--- config.mk ---
export PLATFORM = ihp-sg13g2
export DESIGN_NAME = wishbone_fifo_device
export DESIGN_NICKNAME = d
export VERILOG_FILES = /design/src/rtl/wishbone_pkg.sv /design/src/rtl/sync_fifo.sv /design/src/rtl/wishbone_fifo_device.sv
export SDC_FILE = /design/constraint.sdc
export NUM_CORES = 1
export LEC_CHECK = 0
export BUFFER_PORTS_ARGS = -buffer_cell sg13g2_buf_4
export CAP_MARGIN = 20
export CORE_UTILIZATION = 55
export DETAILED_ROUTE_END_ITERATION = 10
export HOLD_SLACK_MARGIN = 0.06
export PLACE_DENSITY = 0.73
export SETUP_SLACK_MARGIN = 0.02
export SYNTH_ARGS = -nofsm -noshare
export SYNTH_HDL_FRONTEND = slang
export SYNTH_SLANG_ARGS = --single-unit
--- constraint.sdc ---
create_clock -name clk_i -period 1.7 [get_ports clk_i]
set_clock_uncertainty 0.05 [all_clocks]
set_input_delay 0.34 -clock clk_i [delete_from_list [all_inputs] [get_ports clk_i]]
set_output_delay 0.34 -clock clk_i [all_outputs]
set_load 0.02 [all_outputs]
--- src/rtl/wishbone_pkg.sv ---
// Shared types for the Wishbone classic FIFO device: bus FSM states and termination kinds.
package wishbone_pkg;

    typedef enum logic [1:0] {WB_IDLE, WB_WAIT, WB_RESP} wb_dev_state_t;

    typedef enum {WB_ACK, WB_ERR, WB_RTY} wb_term_t;

    // Termination used when a write finds the FIFO full or a read finds it empty.
    function automatic wb_term_t stall_term(input bit rty_on_stall);
        return rty_on_stall ? WB_RTY : WB_ERR;
    endfunction

endpackage

--- src/rtl/sync_fifo.sv ---
// Single-clock FIFO with wrapping pointers and occupancy count; the head word is read
// combinationally so the caller can capture it on the pop edge.
module sync_fifo #(
    parameter int unsigned DAT_WIDTH = 8,
    parameter int unsigned DEPTH     = 16
) (
    input  logic                       clk_i,
    input  logic                       rst_i,
    input  logic                       push_i,
    input  logic                       pop_i,
    input  logic [DAT_WIDTH-1:0]       wdata_i,
    output logic [DAT_WIDTH-1:0]       rdata_o,
    output logic [$clog2(DEPTH):0]     count_o,
    output logic                       full_o,
    output logic                       empty_o
);
    localparam int unsigned AW = $clog2(DEPTH);

    logic [DAT_WIDTH-1:0] mem_q [DEPTH];
    logic [AW-1:0]        wr_ptr_q, rd_ptr_q;
    logic [AW:0]          count_q;
    logic                 do_push, do_pop;

    assign full_o  = (count_q == (AW+1)'(DEPTH));
    assign empty_o = (count_q == '0);
    assign count_o = count_q;
    assign rdata_o = mem_q[rd_ptr_q];

    // Push takes priority; the bus never asks for both on one edge.
    assign do_push = push_i && !full_o;
    assign do_pop  = pop_i && !empty_o && !do_push;

    always_ff @(posedge clk_i) begin
        if (rst_i) begin
            wr_ptr_q <= '0;
            rd_ptr_q <= '0;
            count_q  <= '0;
        end else if (do_push) begin
            wr_ptr_q <= wr_ptr_q + 1'b1;
            count_q  <= count_q + 1'b1;
        end else if (do_pop) begin
            rd_ptr_q <= rd_ptr_q + 1'b1;
            count_q  <= count_q - 1'b1;
        end
    end

    always_ff @(posedge clk_i) begin
        if (do_push) begin
            mem_q[wr_ptr_q] <= wdata_i;
        end
    end

endmodule

--- src/rtl/wishbone_fifo_device.sv ---
// Wishbone B4 classic responder backed by a FIFO: writes push, reads pop, with optional
// wait states and a retry or error termination when the FIFO cannot accept/supply a word.
module wishbone_fifo_device
    import wishbone_pkg::*;
#(
    parameter int unsigned DAT_WIDTH    = 8,
    parameter int unsigned DEPTH        = 16,
    parameter int unsigned WAIT_CYCLES  = 0,
    parameter int unsigned RTY_ON_STALL = 1
) (
    input  logic                       clk_i,
    input  logic                       rst_i,
    input  logic                       cyc_i,
    input  logic                       stb_i,
    input  logic                       we_i,
    input  logic [DAT_WIDTH-1:0]       dat_i,
    output logic                       ack_o,
    output logic                       err_o,
    output logic                       rty_o,
    output logic [DAT_WIDTH-1:0]       dat_o,
    output logic [$clog2(DEPTH):0]     count_o,
    output logic                       full_o,
    output logic                       empty_o
);
    localparam logic [7:0] WaitLast = (WAIT_CYCLES > 0) ? 8'(WAIT_CYCLES - 1) : 8'd0;

    wb_dev_state_t        state_q, state_d;
    logic [7:0]           wait_cnt_q, wait_cnt_d;
    logic                 we_q, we_d;
    logic [DAT_WIDTH-1:0] wdat_q, wdat_d;
    logic                 ack_q, ack_d, err_q, err_d, rty_q, rty_d;
    logic [DAT_WIDTH-1:0] dat_q, dat_d;

    logic                 req, commit, commit_we, push, pop;
    logic [DAT_WIDTH-1:0] commit_dat, fifo_rdata;
    wb_term_t             term;

    assign req        = cyc_i && stb_i;
    // A zero-wait commit happens in IDLE, before the request has been latched.
    assign commit_we  = (state_q == WB_IDLE) ? we_i : we_q;
    assign commit_dat = (state_q == WB_IDLE) ? dat_i : wdat_q;

    always_comb begin
        state_d    = state_q;
        wait_cnt_d = wait_cnt_q;
        we_d       = we_q;
        wdat_d     = wdat_q;
        ack_d      = 1'b0;
        err_d      = 1'b0;
        rty_d      = 1'b0;
        dat_d      = '0;
        commit     = 1'b0;
        push       = 1'b0;
        pop        = 1'b0;
        term       = WB_ACK;

        case (state_q)
            WB_IDLE: begin
                if (req) begin
                    we_d       = we_i;
                    wdat_d     = dat_i;
                    wait_cnt_d = '0;
                    if (WAIT_CYCLES == 0) begin
                        commit = 1'b1;
                    end else begin
                        state_d = WB_WAIT;
                    end
                end
            end
            WB_WAIT: begin
                if (!req) begin
                    state_d = WB_IDLE;
                end else if (wait_cnt_q == WaitLast) begin
                    commit = 1'b1;
                end else begin
                    wait_cnt_d = wait_cnt_q + 8'd1;
                end
            end
            default: state_d = WB_IDLE;
        endcase

        if (commit) begin
            state_d = WB_RESP;
            if (commit_we && !full_o) begin
                push = 1'b1;
            end else if (!commit_we && !empty_o) begin
                pop   = 1'b1;
                dat_d = fifo_rdata;
            end else begin
                term = stall_term(RTY_ON_STALL != 0);
            end
            unique case (term)
                WB_ACK:  ack_d = 1'b1;
                WB_ERR:  err_d = 1'b1;
                default: rty_d = 1'b1;
            endcase
        end
    end

    always_ff @(posedge clk_i) begin
        if (rst_i) begin
            state_q    <= WB_IDLE;
            wait_cnt_q <= '0;
            we_q       <= 1'b0;
            wdat_q     <= '0;
            ack_q      <= 1'b0;
            err_q      <= 1'b0;
            rty_q      <= 1'b0;
            dat_q      <= '0;
        end else begin
            state_q    <= state_d;
            wait_cnt_q <= wait_cnt_d;
            we_q       <= we_d;
            wdat_q     <= wdat_d;
            ack_q      <= ack_d;
            err_q      <= err_d;
            rty_q      <= rty_d;
            dat_q      <= dat_d;
        end
    end

    sync_fifo #(
        .DAT_WIDTH (DAT_WIDTH),
        .DEPTH     (DEPTH)
    ) u_fifo (
        .clk_i   (clk_i),
        .rst_i   (rst_i),
        .push_i  (push),
        .pop_i   (pop),
        .wdata_i (commit_dat),
        .rdata_o (fifo_rdata),
        .count_o (count_o),
        .full_o  (full_o),
        .empty_o (empty_o)
    );

    assign ack_o = ack_q;
    assign err_o = err_q;
    assign rty_o = rty_q;
    assign dat_o = dat_q;

endmodule

==> flow_summary.yaml, run 1 <==
critical_path:
  path_buf_inv: 2
  slowest_stage: "dfrbpq_1"
  ff2ff_path_depth: 14
  worstReg2RegEnd: "u_fifo.count_o[4]"
  crit_type: "register to output port"
  cp_top_family: "simple AND/OR/NAND/NOR gates"
  startpoint: "u_fifo.count_o[0]"
  max_stage_delay_ns: 0.18
  cp_num_cells: 5
  path_max_fanout: 8
  r2r-start: "u_fifo.count_o[0]"
  cp.required_ns: 1.31
  r2r_setup_slack_ns: 0.06
  start_kind: "register"
  crit_chain: "buf_2, nor3_1, nand2b_1, nor2_1, buf_4"
  cp-end-kind: "output port"
  cp.arrival_ns: 1.26
worst_hold_path:
  min_path_type: "primary input to register"
  hp-start: "dat_i[2]"
  hold_depth: 3
  hold_path_end: "wdat_q[2]"
clock_tree:
  htree_levels: 5
  clkSlewWorstSetupHoldPaths_ns: 0.02
  ctsLongestPathBuffers: 3
  cts_buffers: 49
  cts_tree: "built"
  clock_latency_ns: 0.37
  clock-sinks: 161
  cts_root_buf: "buf_8"
placed_design:
  portBuffers: 29
  dpl.cell_count: 901
  gp_congestion: 0.458
  dpl.hpwl_um: 17700
die:
  initial_core_util_pct: 55.8
  rows: 42
  io_pins: 31
  core_area_um2: 25500
  fp.dieH_um: 196
  well_tap_count: 0
  die_x_um: 196
  die_area_um2: 38300
power:
  leakage_nw: 645
  power.density_nw_per_um2: 576
  peakVddDrop_mv: 6.92
  finalPower_mw: 9.78
timing:
  relSlewSlack_pct: 83.3
  fin_setup_tns_ns: 0
  fin_crit_sh_pct: 96.8
  layout_min_cycle_time_ns: 1.65
  setup_violations: 0
  fmax_mhz: 608
  drv_slew: 0
  drv_fanout: 1
  hold_viol_final: 0
  worst_pin_slew_ns: 0.419
yosys:
  ys_ff_latch: 161
  seq_area_frac_synth_pct: 55.5
  synth.top_cell.area_share_pct: 55.5
  ys_top_cells_by_area: "dfrbpq_1, mux4_1, o21ai_1"
  yosysWarnings: 1
  netlist_instances: 694
  synth_top_area_cell: "dfrbpq_1"
  syn_area_um2: 14200
  synthDistinctLibCells: 32
  avgSynthCellArea_um2: 20.5
drt:
  metal2_length_um: 13000
  wl_per_cell_um: 24.1
  antenna_left: 0
  drcViolationCount: 0
  drt_wl_total_um: 23300
  wl_metal4_um: 994
  wl_metal3_um: 9250
  vias_per_cell: 5.85
  drt_iter0_drc: 241
  drt_pass1_iterations: 4
  vias: 5644
run:
  cap_violations: 0
global_routing:
  metal3_usage_pct: 11.9
  use_metal2_pct: 22.0
  grt_pass1_wl_um: 37000
  first_global_vias: 5577
  globalRoute.totalOverflow: 0
  grt_use_metal4_pct: 0.255
  grt.total_usage_pct: 8.25
  antenna_found_initial: 0
  grt_start_max_net_pins: 17
  top_usage_layer: "Metal2"
outcome:
  status: "complete, but fails checks"
  violations: "fanout limit"
cells_and_area:
  final_cells: 964
  finalNetCount: 978
  area_growth_pct: 19.5
  insertedDiodeCount: 0
  layout-drive-gt1-share_pct: 13.7
## registers in the layout (all words and copies together), names as in the netlist
signal	flops
u_fifo.mem_q	128
dat_o	8
wdat_q	8
u_fifo.count_o	5
u_fifo.rd_ptr_q	4
u_fifo.wr_ptr_q	4
ack_o	1
rty_o	1
state_q	1
we_q	1
## metrics by stage
| step | util (%) | hold slack (ns) | setup slack (ns) | cell area [um^2] |
|---|---|---|---|---|
| after floorplan | - | 0.212 | 0.381 | 15400 |
| after global placement | 60.3 | 0.221 | 0.0676 | 15300 |
| after detailed placement | 60.3 | 0.226 | 0.0498 | 15300 |
| after CTS | 66.3 | 0.0638 | 0.0746 | 16900 |
| after global routing | 66.7 | 0.0689 | -0.0511 | 17000 |
| final | 66.7 | 0.0969 | 0.0542 | 17000 |
## where the power goes
| part | switching (mW) | total (mW) | internal [mW] |
|---|---|---|---|
| clock network | 1.21 | 4.00 | 2.79 |
| registers | 0.0407 | 5.31 | 5.27 |
| logic | 0.259 | 0.467 | 0.208 |
| total | 1.51 | 9.78 | 8.27 |
## routing by layer
layer,vias up,part of all wire [%]
Metal1,2961,-
Metal2,2544,56
Metal3,139,40
Metal4,0,4.3
Metal5,-,0
## worst min-delay path, stage by stage
cell     delay, ns
buf_4         0.06
nand2_1       0.03
a21oi_1       0.05
## kinds of logic after synthesis
family | Yosys count | share of synthesized area (%)
buffers and inverters | 75 | 8.57
DFF | 161 | 55.5
muxes | 36 | 9.09
xor gates and xnor gates | 9 | 0.920
and+or+nand+nor | 230 | 13.6
other | 2 | 0.102
AOI/OAI and AO/OA | 181 | 12.1
## worst max-delay path by stage
stage / end / slack [ns]
finish: empty_o / 0.05
global route: empty_o / -0.05
CTS: empty_o / 0.07
detailed placement: u_fifo.mem_q[14][6] / 0.05
global placement: dat_o[4] / 0.07
floorplan: u_fifo.count_o[2] / 0.38
## synthesized netlist by cell type
| master | n |
|---|---|
| nand3b_1 | 3 |
| a221oi_1 | 2 |
| buf_8 | 9 |
| tiehi | 1 |
| mux4_1 | 32 |
| a21oi_2 | 8 |
| nand2_1 | 127 |
| xnor2_1 | 2 |
| nand2_2 | 27 |
| nor2b_1 | 17 |
| tielo | 1 |
| buf_16 | 10 |
| nor4_2 | 1 |
| buf_2 | 8 |
| nand2b_1 | 2 |
| nor4_1 | 1 |
| nor3_1 | 2 |
| nand4_1 | 20 |
| o21ai_1 | 133 |
| mux2_1 | 4 |
| nand3_1 | 4 |
| dfrbpq_1 | 161 |
| buf_4 | 19 |
| nor2_1 | 17 |
| nor2_2 | 1 |
| inv_1 | 4 |
| or2_1 | 1 |
| and2_1 | 7 |
| xor2_1 | 7 |
| a21oi_1 | 22 |
| a22oi_1 | 16 |
| buf_1 | 25 |
## placed cells by master (no fill, tap or decap)
master / instances
a21oi_1: 22
a21oi_2: 8
a221oi_1: 2
a22oi_1: 16
and2_1: 7
buf_1: 84
buf_16: 16
buf_2: 7
buf_4: 35
buf_8: 37
dfrbpq_1: 161
dlygate4sd3_1: 1
inv_1: 5
mux2_1: 4
mux4_1: 32
nand2_1: 127
nand2_2: 27
nand2b_1: 2
nand3_1: 4
nand3b_1: 3
nand4_1: 20
nor2_1: 17
nor2_2: 1
nor2b_1: 17
nor3_1: 2
nor4_1: 1
nor4_2: 1
o21ai_1: 133
or2_1: 1
tiehi: 161
tielo: 1
xnor2_1: 2
xor2_1: 7
## final cells by class
type,count,area (um^2)
multi-input cells,456,5090
repair buffers,131,1290
flip-flops and latches,161,7890
clock buffers,49,1500
tie cells,162,1180
inverters,4,21.8
clock inverters,1,5.44
fillers,1176,8480
## timing repair
item,in CTS,in global routing
resized for setup,0,2
hold buffers,0,1
pin swaps,1,1
hold endpoints to repair,0,1
endpoints found under the setup margin,1,2
setup buffers,1,11
No activity file was read; power rests on OpenSTA's default activity.
==> run 2, diff against run 1 <==
- ABC_AREA: not set -> 1
==> flow_summary.yaml, run 2 <==
outcome:
  status: "complete, but fails checks"
  violations: "fanout limit"
yosys:
  syn_area_um2: 13700
  synth_compound_area_share_pct: 16.5
  ys_ff_latch: 161
  netlist_instances: 829
  yosysWarnings: 1
  muxShareOfSynthArea_pct: 0
  ys_top_cells_by_count: "o21ai_1, dfrbpq_1, nand2_1"
  synth_most_common_cell: "o21ai_1"
  synth_flop_cell: "dfrbpq_1"
  synth.top_cell.area_share_pct: 57.7
  seq_area_frac_synth_pct: 57.7
  synth_top_area_cell: "dfrbpq_1"
  synth_xor_area_share_pct: 0.106
  ys_top_cells_by_area: "dfrbpq_1, o21ai_1, nand2_1"
  synth-simple-area-share_pct: 19.9
  synthDistinctLibCells: 28
  avgSynthCellArea_um2: 16.5
  synth_comb_area_leader: "simple AND/OR/NAND/NOR gates"
run:
  cap_violations: 0
timing:
  holdWs_ns: 0.0947
  drv_slew: 0
  rsz0062_at_grt: "false"
  worst_pin_slew_ns: 0.372
  hold_viol_final: 0
  fmax_mhz: 662
  fin_setup_tns_ns: 0
  layout_min_cycle_time_ns: 1.51
  setup_violations: 0
  relSlewSlack_pct: 85.2
  setup_slack_ns: 0.189
  fin_crit_sh_pct: 88.9
  drv_fanout: 1
cells_and_area:
  largest_reg_flops: 128
  regMostFlops: "u_fifo.mem_q"
  layout-drive-gt1-share_pct: 10.8
  fillers: 1168
  seq_area_um2: 7890
  multiInputGateArea_um2: 5000
  insertedDiodeCount: 0
  final_cells: 1105
  area_growth_pct: 24.0
  layout_commonest_cell: "o21ai_1"
  final_cell_mix: "o21ai_1, dfrbpq_1, tiehi"
  finalNetCount: 1119
die:
  core_area_um2: 24300
  die_x_um: 193
  fp.dieH_um: 193
  io_pins: 31
  die_area_um2: 37100
  rows: 41
  well_tap_count: 0
  initial_core_util_pct: 56.1
drt:
  drt_wl_total_um: 26500
  vias: 6276
  wl_per_cell_um: 24.0
  vias_per_cell: 5.68
  drt_pass1_iterations: 5
  antenna_left: 0
  drt_iter0_drc: 443
  drcViolationCount: 0
worst_hold_path:
  hp-start: "we_i"
  hold_depth: 3
  min_path_type: "primary input to register"
  hold_path_end: "we_q"
clock_tree:
  clkSlewWorstSetupHoldPaths_ns: 0.03
  cts_buffers: 49
  cts_setup_buffers: 0
  ctsLongestPathBuffers: 3
  cts_root_buf: "buf_8"
  cts_tree: "built"
  clock_latency_ns: 0.38
  cts_resized: 0
  clock-sinks: 161
  htree_levels: 5
global_routing:
  grt_pass1_wl_um: 41200
  grt.total_usage_pct: 9.81
  antenna_found_initial: 0
  first_global_vias: 6170
  grt_start_max_net_pins: 17
  globalRoute.totalOverflow: 0
power:
  power.density_nw_per_um2: 582
  peakVddDrop_mv: 9.19
  leakage_nw: 559
  finalPower_mw: 9.86
placed_design:
  pre_cts_slack_ns: 0.0956
  dpl.cell_count: 1054
  portBuffers: 29
  dpl.hpwl_um: 19500
  gp_congestion: 0.457
critical_path:
  ff2ff_path_depth: 9
  cp-end-kind: "register"
  cp.arrival_ns: 1.70
  cp.required_ns: 1.88
  path_max_fanout: 8
  start_kind: "register"
  worstReg2RegEnd: "u_fifo.mem_q[5][6]"
  startpoint: "u_fifo.count_o[0]"
  r2r-start: "u_fifo.count_o[0]"
  r2r_setup_slack_ns: 0.19
  crit_type: "register to register"
==> run 2: cell types whose count changed after synthesis, moves of 26 or more <==
| cell | previous run | this run |
|---|---|---|
| a21oi_1 | 22 | 52 |
| inv_1 | 4 | 30 |
| mux4_1 | 32 | 0 |
| nand2_1 | 127 | 159 |
| nand2b_1 | 2 | 42 |
| nand3_1 | 4 | 47 |
| o21ai_1 | 133 | 166 |
==> run 2: worst max path at each step <==
stage / endpoint / slack [ns] / cells past startpoint
after floorplan: u_fifo.mem_q[11][7] / 0.29 / 8
after global placement: u_fifo.mem_q[5][1] / 0.13 / 10
after detailed placement: u_fifo.mem_q[5][6] / 0.1 / 10
after CTS: u_fifo.mem_q[1][0] / 0.21 / 9
after global routing: u_fifo.mem_q[5][6] / 0.08 / 9
final: u_fifo.mem_q[5][6] / 0.19 / 9
==> run 2: area by class of cell <==
class / instances / share of cell area [%]
Clock buffer: 49 / 8.88
Clock inverter: 1 / 0.0321
Inverter: 32 / 1.05
Multi-Input combinational cell: 574 / 29.5
Sequential cell: 161 / 46.6
Tie cell: 162 / 6.94
Timing Repair Buffer: 126 / 6.99
==> run 2: stage by stage <==
step / util (%) / instance area, um^2
after global placement: 63.3 / 15400
after detailed placement: 63.3 / 15400
after floorplan: - / 14800
final: 69.6 / 16900
after global routing: 69.6 / 16900
after CTS: 69.6 / 16900
==> run 2: kinds of logic (layout without fill, tap and decap cells) <==
family,Yosys count,after routing
AO/OA/AOI/OAI,241,241
XOR/XNOR,1,1
buffers and inverters,92,208
flip-flops,161,161
other,2,162
AND/OR/NAND/NOR,332,332
==> run 2: routing by layer <==
layer / global-route usage [%] / routed length (um)
Metal2: 25.0 / 13800
Metal3: 15.3 / 11500
Metal4: 0 / 1180
Metal5: 0 / 0
==> run 2: repair_timing <==
item | CTS | global route
endpoints found under the setup margin | 0 | 0
hold endpoints to repair | 2 | 0
hold buffers | 1 | 0
==> run 2: worst max-delay path: stages (launching register included) <==
cell and delay [ns]:
dfrbpq_1 0.25, nor2_1 0.08, nand3_1 0.09, nand2_2 0.08
nor2b_2 0.10, nand2_2 0.11, nor2_2 0.21, nand2_2 0.14
buf_1 0.16, o21ai_1 0.11
==> run 2: power by group <==
group,switching [mW],internal [mW],total [mW]
Sequential,0.0435,5.29,5.34
Clock,1.28,2.79,4.07
Combinational,0.298,0.159,0.457
Total,1.62,8.24,9.86
==> run 3, diff against run 2 <==
- BUFFER_PORTS_ARGS: -buffer_cell sg13g2_buf_4 -> -buffer_cell sg13g2_buf_2
- HOLD_SLACK_MARGIN: 0.06 -> 0.1
==> flow_summary.yaml, run 3 (synthesis gave the netlist of run 2 again) <==
critical_path:
  path_max_fanout: 8
  crit_type: "primary input to register"
  cp.required_ns: 1.88
  start_kind: "primary input"
  cp-end-kind: "register"
  ff2ff_path_depth: 9
  cp.arrival_ns: 1.80
placed_design:
  gp_congestion: 0.452
  portBuffers: 29
  dpl.hpwl_um: 19600
  dpl-instance-area_um2: 15400
die:
  core_area_um2: 24300
  die_area_um2: 37100
  fp.dieH_um: 193
  well_tap_count: 0
  initial_core_util_pct: 56.1
  io_pins: 31
  die_x_um: 193
  rows: 41
cells_and_area:
  final_util_pct: 69.6
  area_growth_pct: 24.0
  largest_reg_flops: 128
  fillers: 1183
  insertedDiodeCount: 0
  final_cell_mix: "o21ai_1, dfrbpq_1, tiehi"
  layout_commonest_cell: "o21ai_1"
  layout-drive-gt1-share_pct: 12.1
  design_area_um2: 16900
  regMostFlops: "u_fifo.mem_q"
  finalNetCount: 1126
timing:
  fin_setup_tns_ns: 0
  setup_violations: 0
  relSlewSlack_pct: 82.1
  hold_viol_final: 0
  layout_min_cycle_time_ns: 1.62
  fmax_mhz: 618
  drv_slew: 0
  fin_crit_sh_pct: 95.2
  drv_fanout: 1
  worst_pin_slew_ns: 0.448
  rsz0062_at_grt: "true"
clock_tree:
  clock_latency_ns: 0.37
  htree_levels: 5
  cts_resized: 0
  clock-sinks: 161
  cts_root_buf: "buf_8"
  ctsLongestPathBuffers: 3
  cts_tree: "built"
  clkSlewWorstSetupHoldPaths_ns: 0.02
  cts_buffers: 49
drt:
  wl_per_cell_um: 23.8
  drt_pass1_iterations: 4
  antenna_left: 0
  vias_per_cell: 5.68
  drt_wl_total_um: 26500
  drt_iter0_drc: 288
  drcViolationCount: 0
  vias: 6319
global_routing:
  grt_start_max_net_pins: 17
  grt.total_usage_pct: 9.73
  grt_pass1_wl_um: 41200
  first_global_vias: 6269
  antenna_found_initial: 0
  globalRoute.totalOverflow: 0
worst_hold_path:
  hold_depth: 3
  min_path_type: "primary input to register"
outcome:
  status: "complete, but fails checks"
  violations: "fanout limit"
run:
  cap_violations: 0
power:
  peakVddDrop_mv: 12.8
  finalPower_mw: 9.84
  power.density_nw_per_um2: 581
  leakage_nw: 558
[run 3: critical path, stage by stage]
cell and delay (ns):
dlygate4sd3_1 0.35, buf_2 0.08, nand2_1 0.05, nand2_1 0.08, nand2_2 0.09, nor2b_2 0.10
nand2_2 0.11, nor2_2 0.17, nand2_2 0.18, buf_4 0.14, o21ai_1 0.10
[run 3: metrics by stage]
stage	worst slack, ns	hold slack, ns	std cells
2_1_floorplan	0.292	0.216	989
3_3_place_gp	0.143	0.225	1059
3_5_place_dp	0.0906	0.229	1059
4_1_cts	0.111	0.112	1111
5_1_grt	0.0254	0.115	1112
6_report	0.0823	0.136	1112
[run 3: timing repair]
item | CTS | global route
setup buffers | 0 | 1
endpoints found under the setup margin | 0 | 5
hold buffers | 2 | 0
endpoints found under the hold margin | 2 | 0
[run 3: final timing paths]
kind                 startpoint                  to  slack [ns]
max reg2reg          state_q[1]  u_fifo.mem_q[7][5]        0.19
min reg2reg  u_fifo.mem_q[8][3]  u_fifo.mem_q[8][3]        0.24
min                    dat_i[4]           wdat_q[4]        0.14
max                        we_i  u_fifo.mem_q[7][5]        0.08
[run 3: layout make-up]
class                      instances  area [um^2]  area share [%]
sequential                       161         7890            46.6
timing repair buffer             133         1180            7.00
inverter                          32          178            1.05
tie                              162         1180            6.94
clock buffer                      49         1500            8.88
multi-input combinational        574         5000            29.5
clock inverter                     1         5.44          0.0321
[run 3: layer usage]
| metal | GRT usage, % | wire [um] |
|---|---|---|
| Metal2 | 24.3 | 14100 |
| Metal3 | 15.3 | 11300 |
| Metal4 | 0.300 | 1030 |
| Metal5 | 0 | 0 |
[run 3: report_power, final]
part	internal, mW	switching (mW)
Combinational	0.151	0.299
Clock	2.79	1.26
Sequential	5.29	0.0441
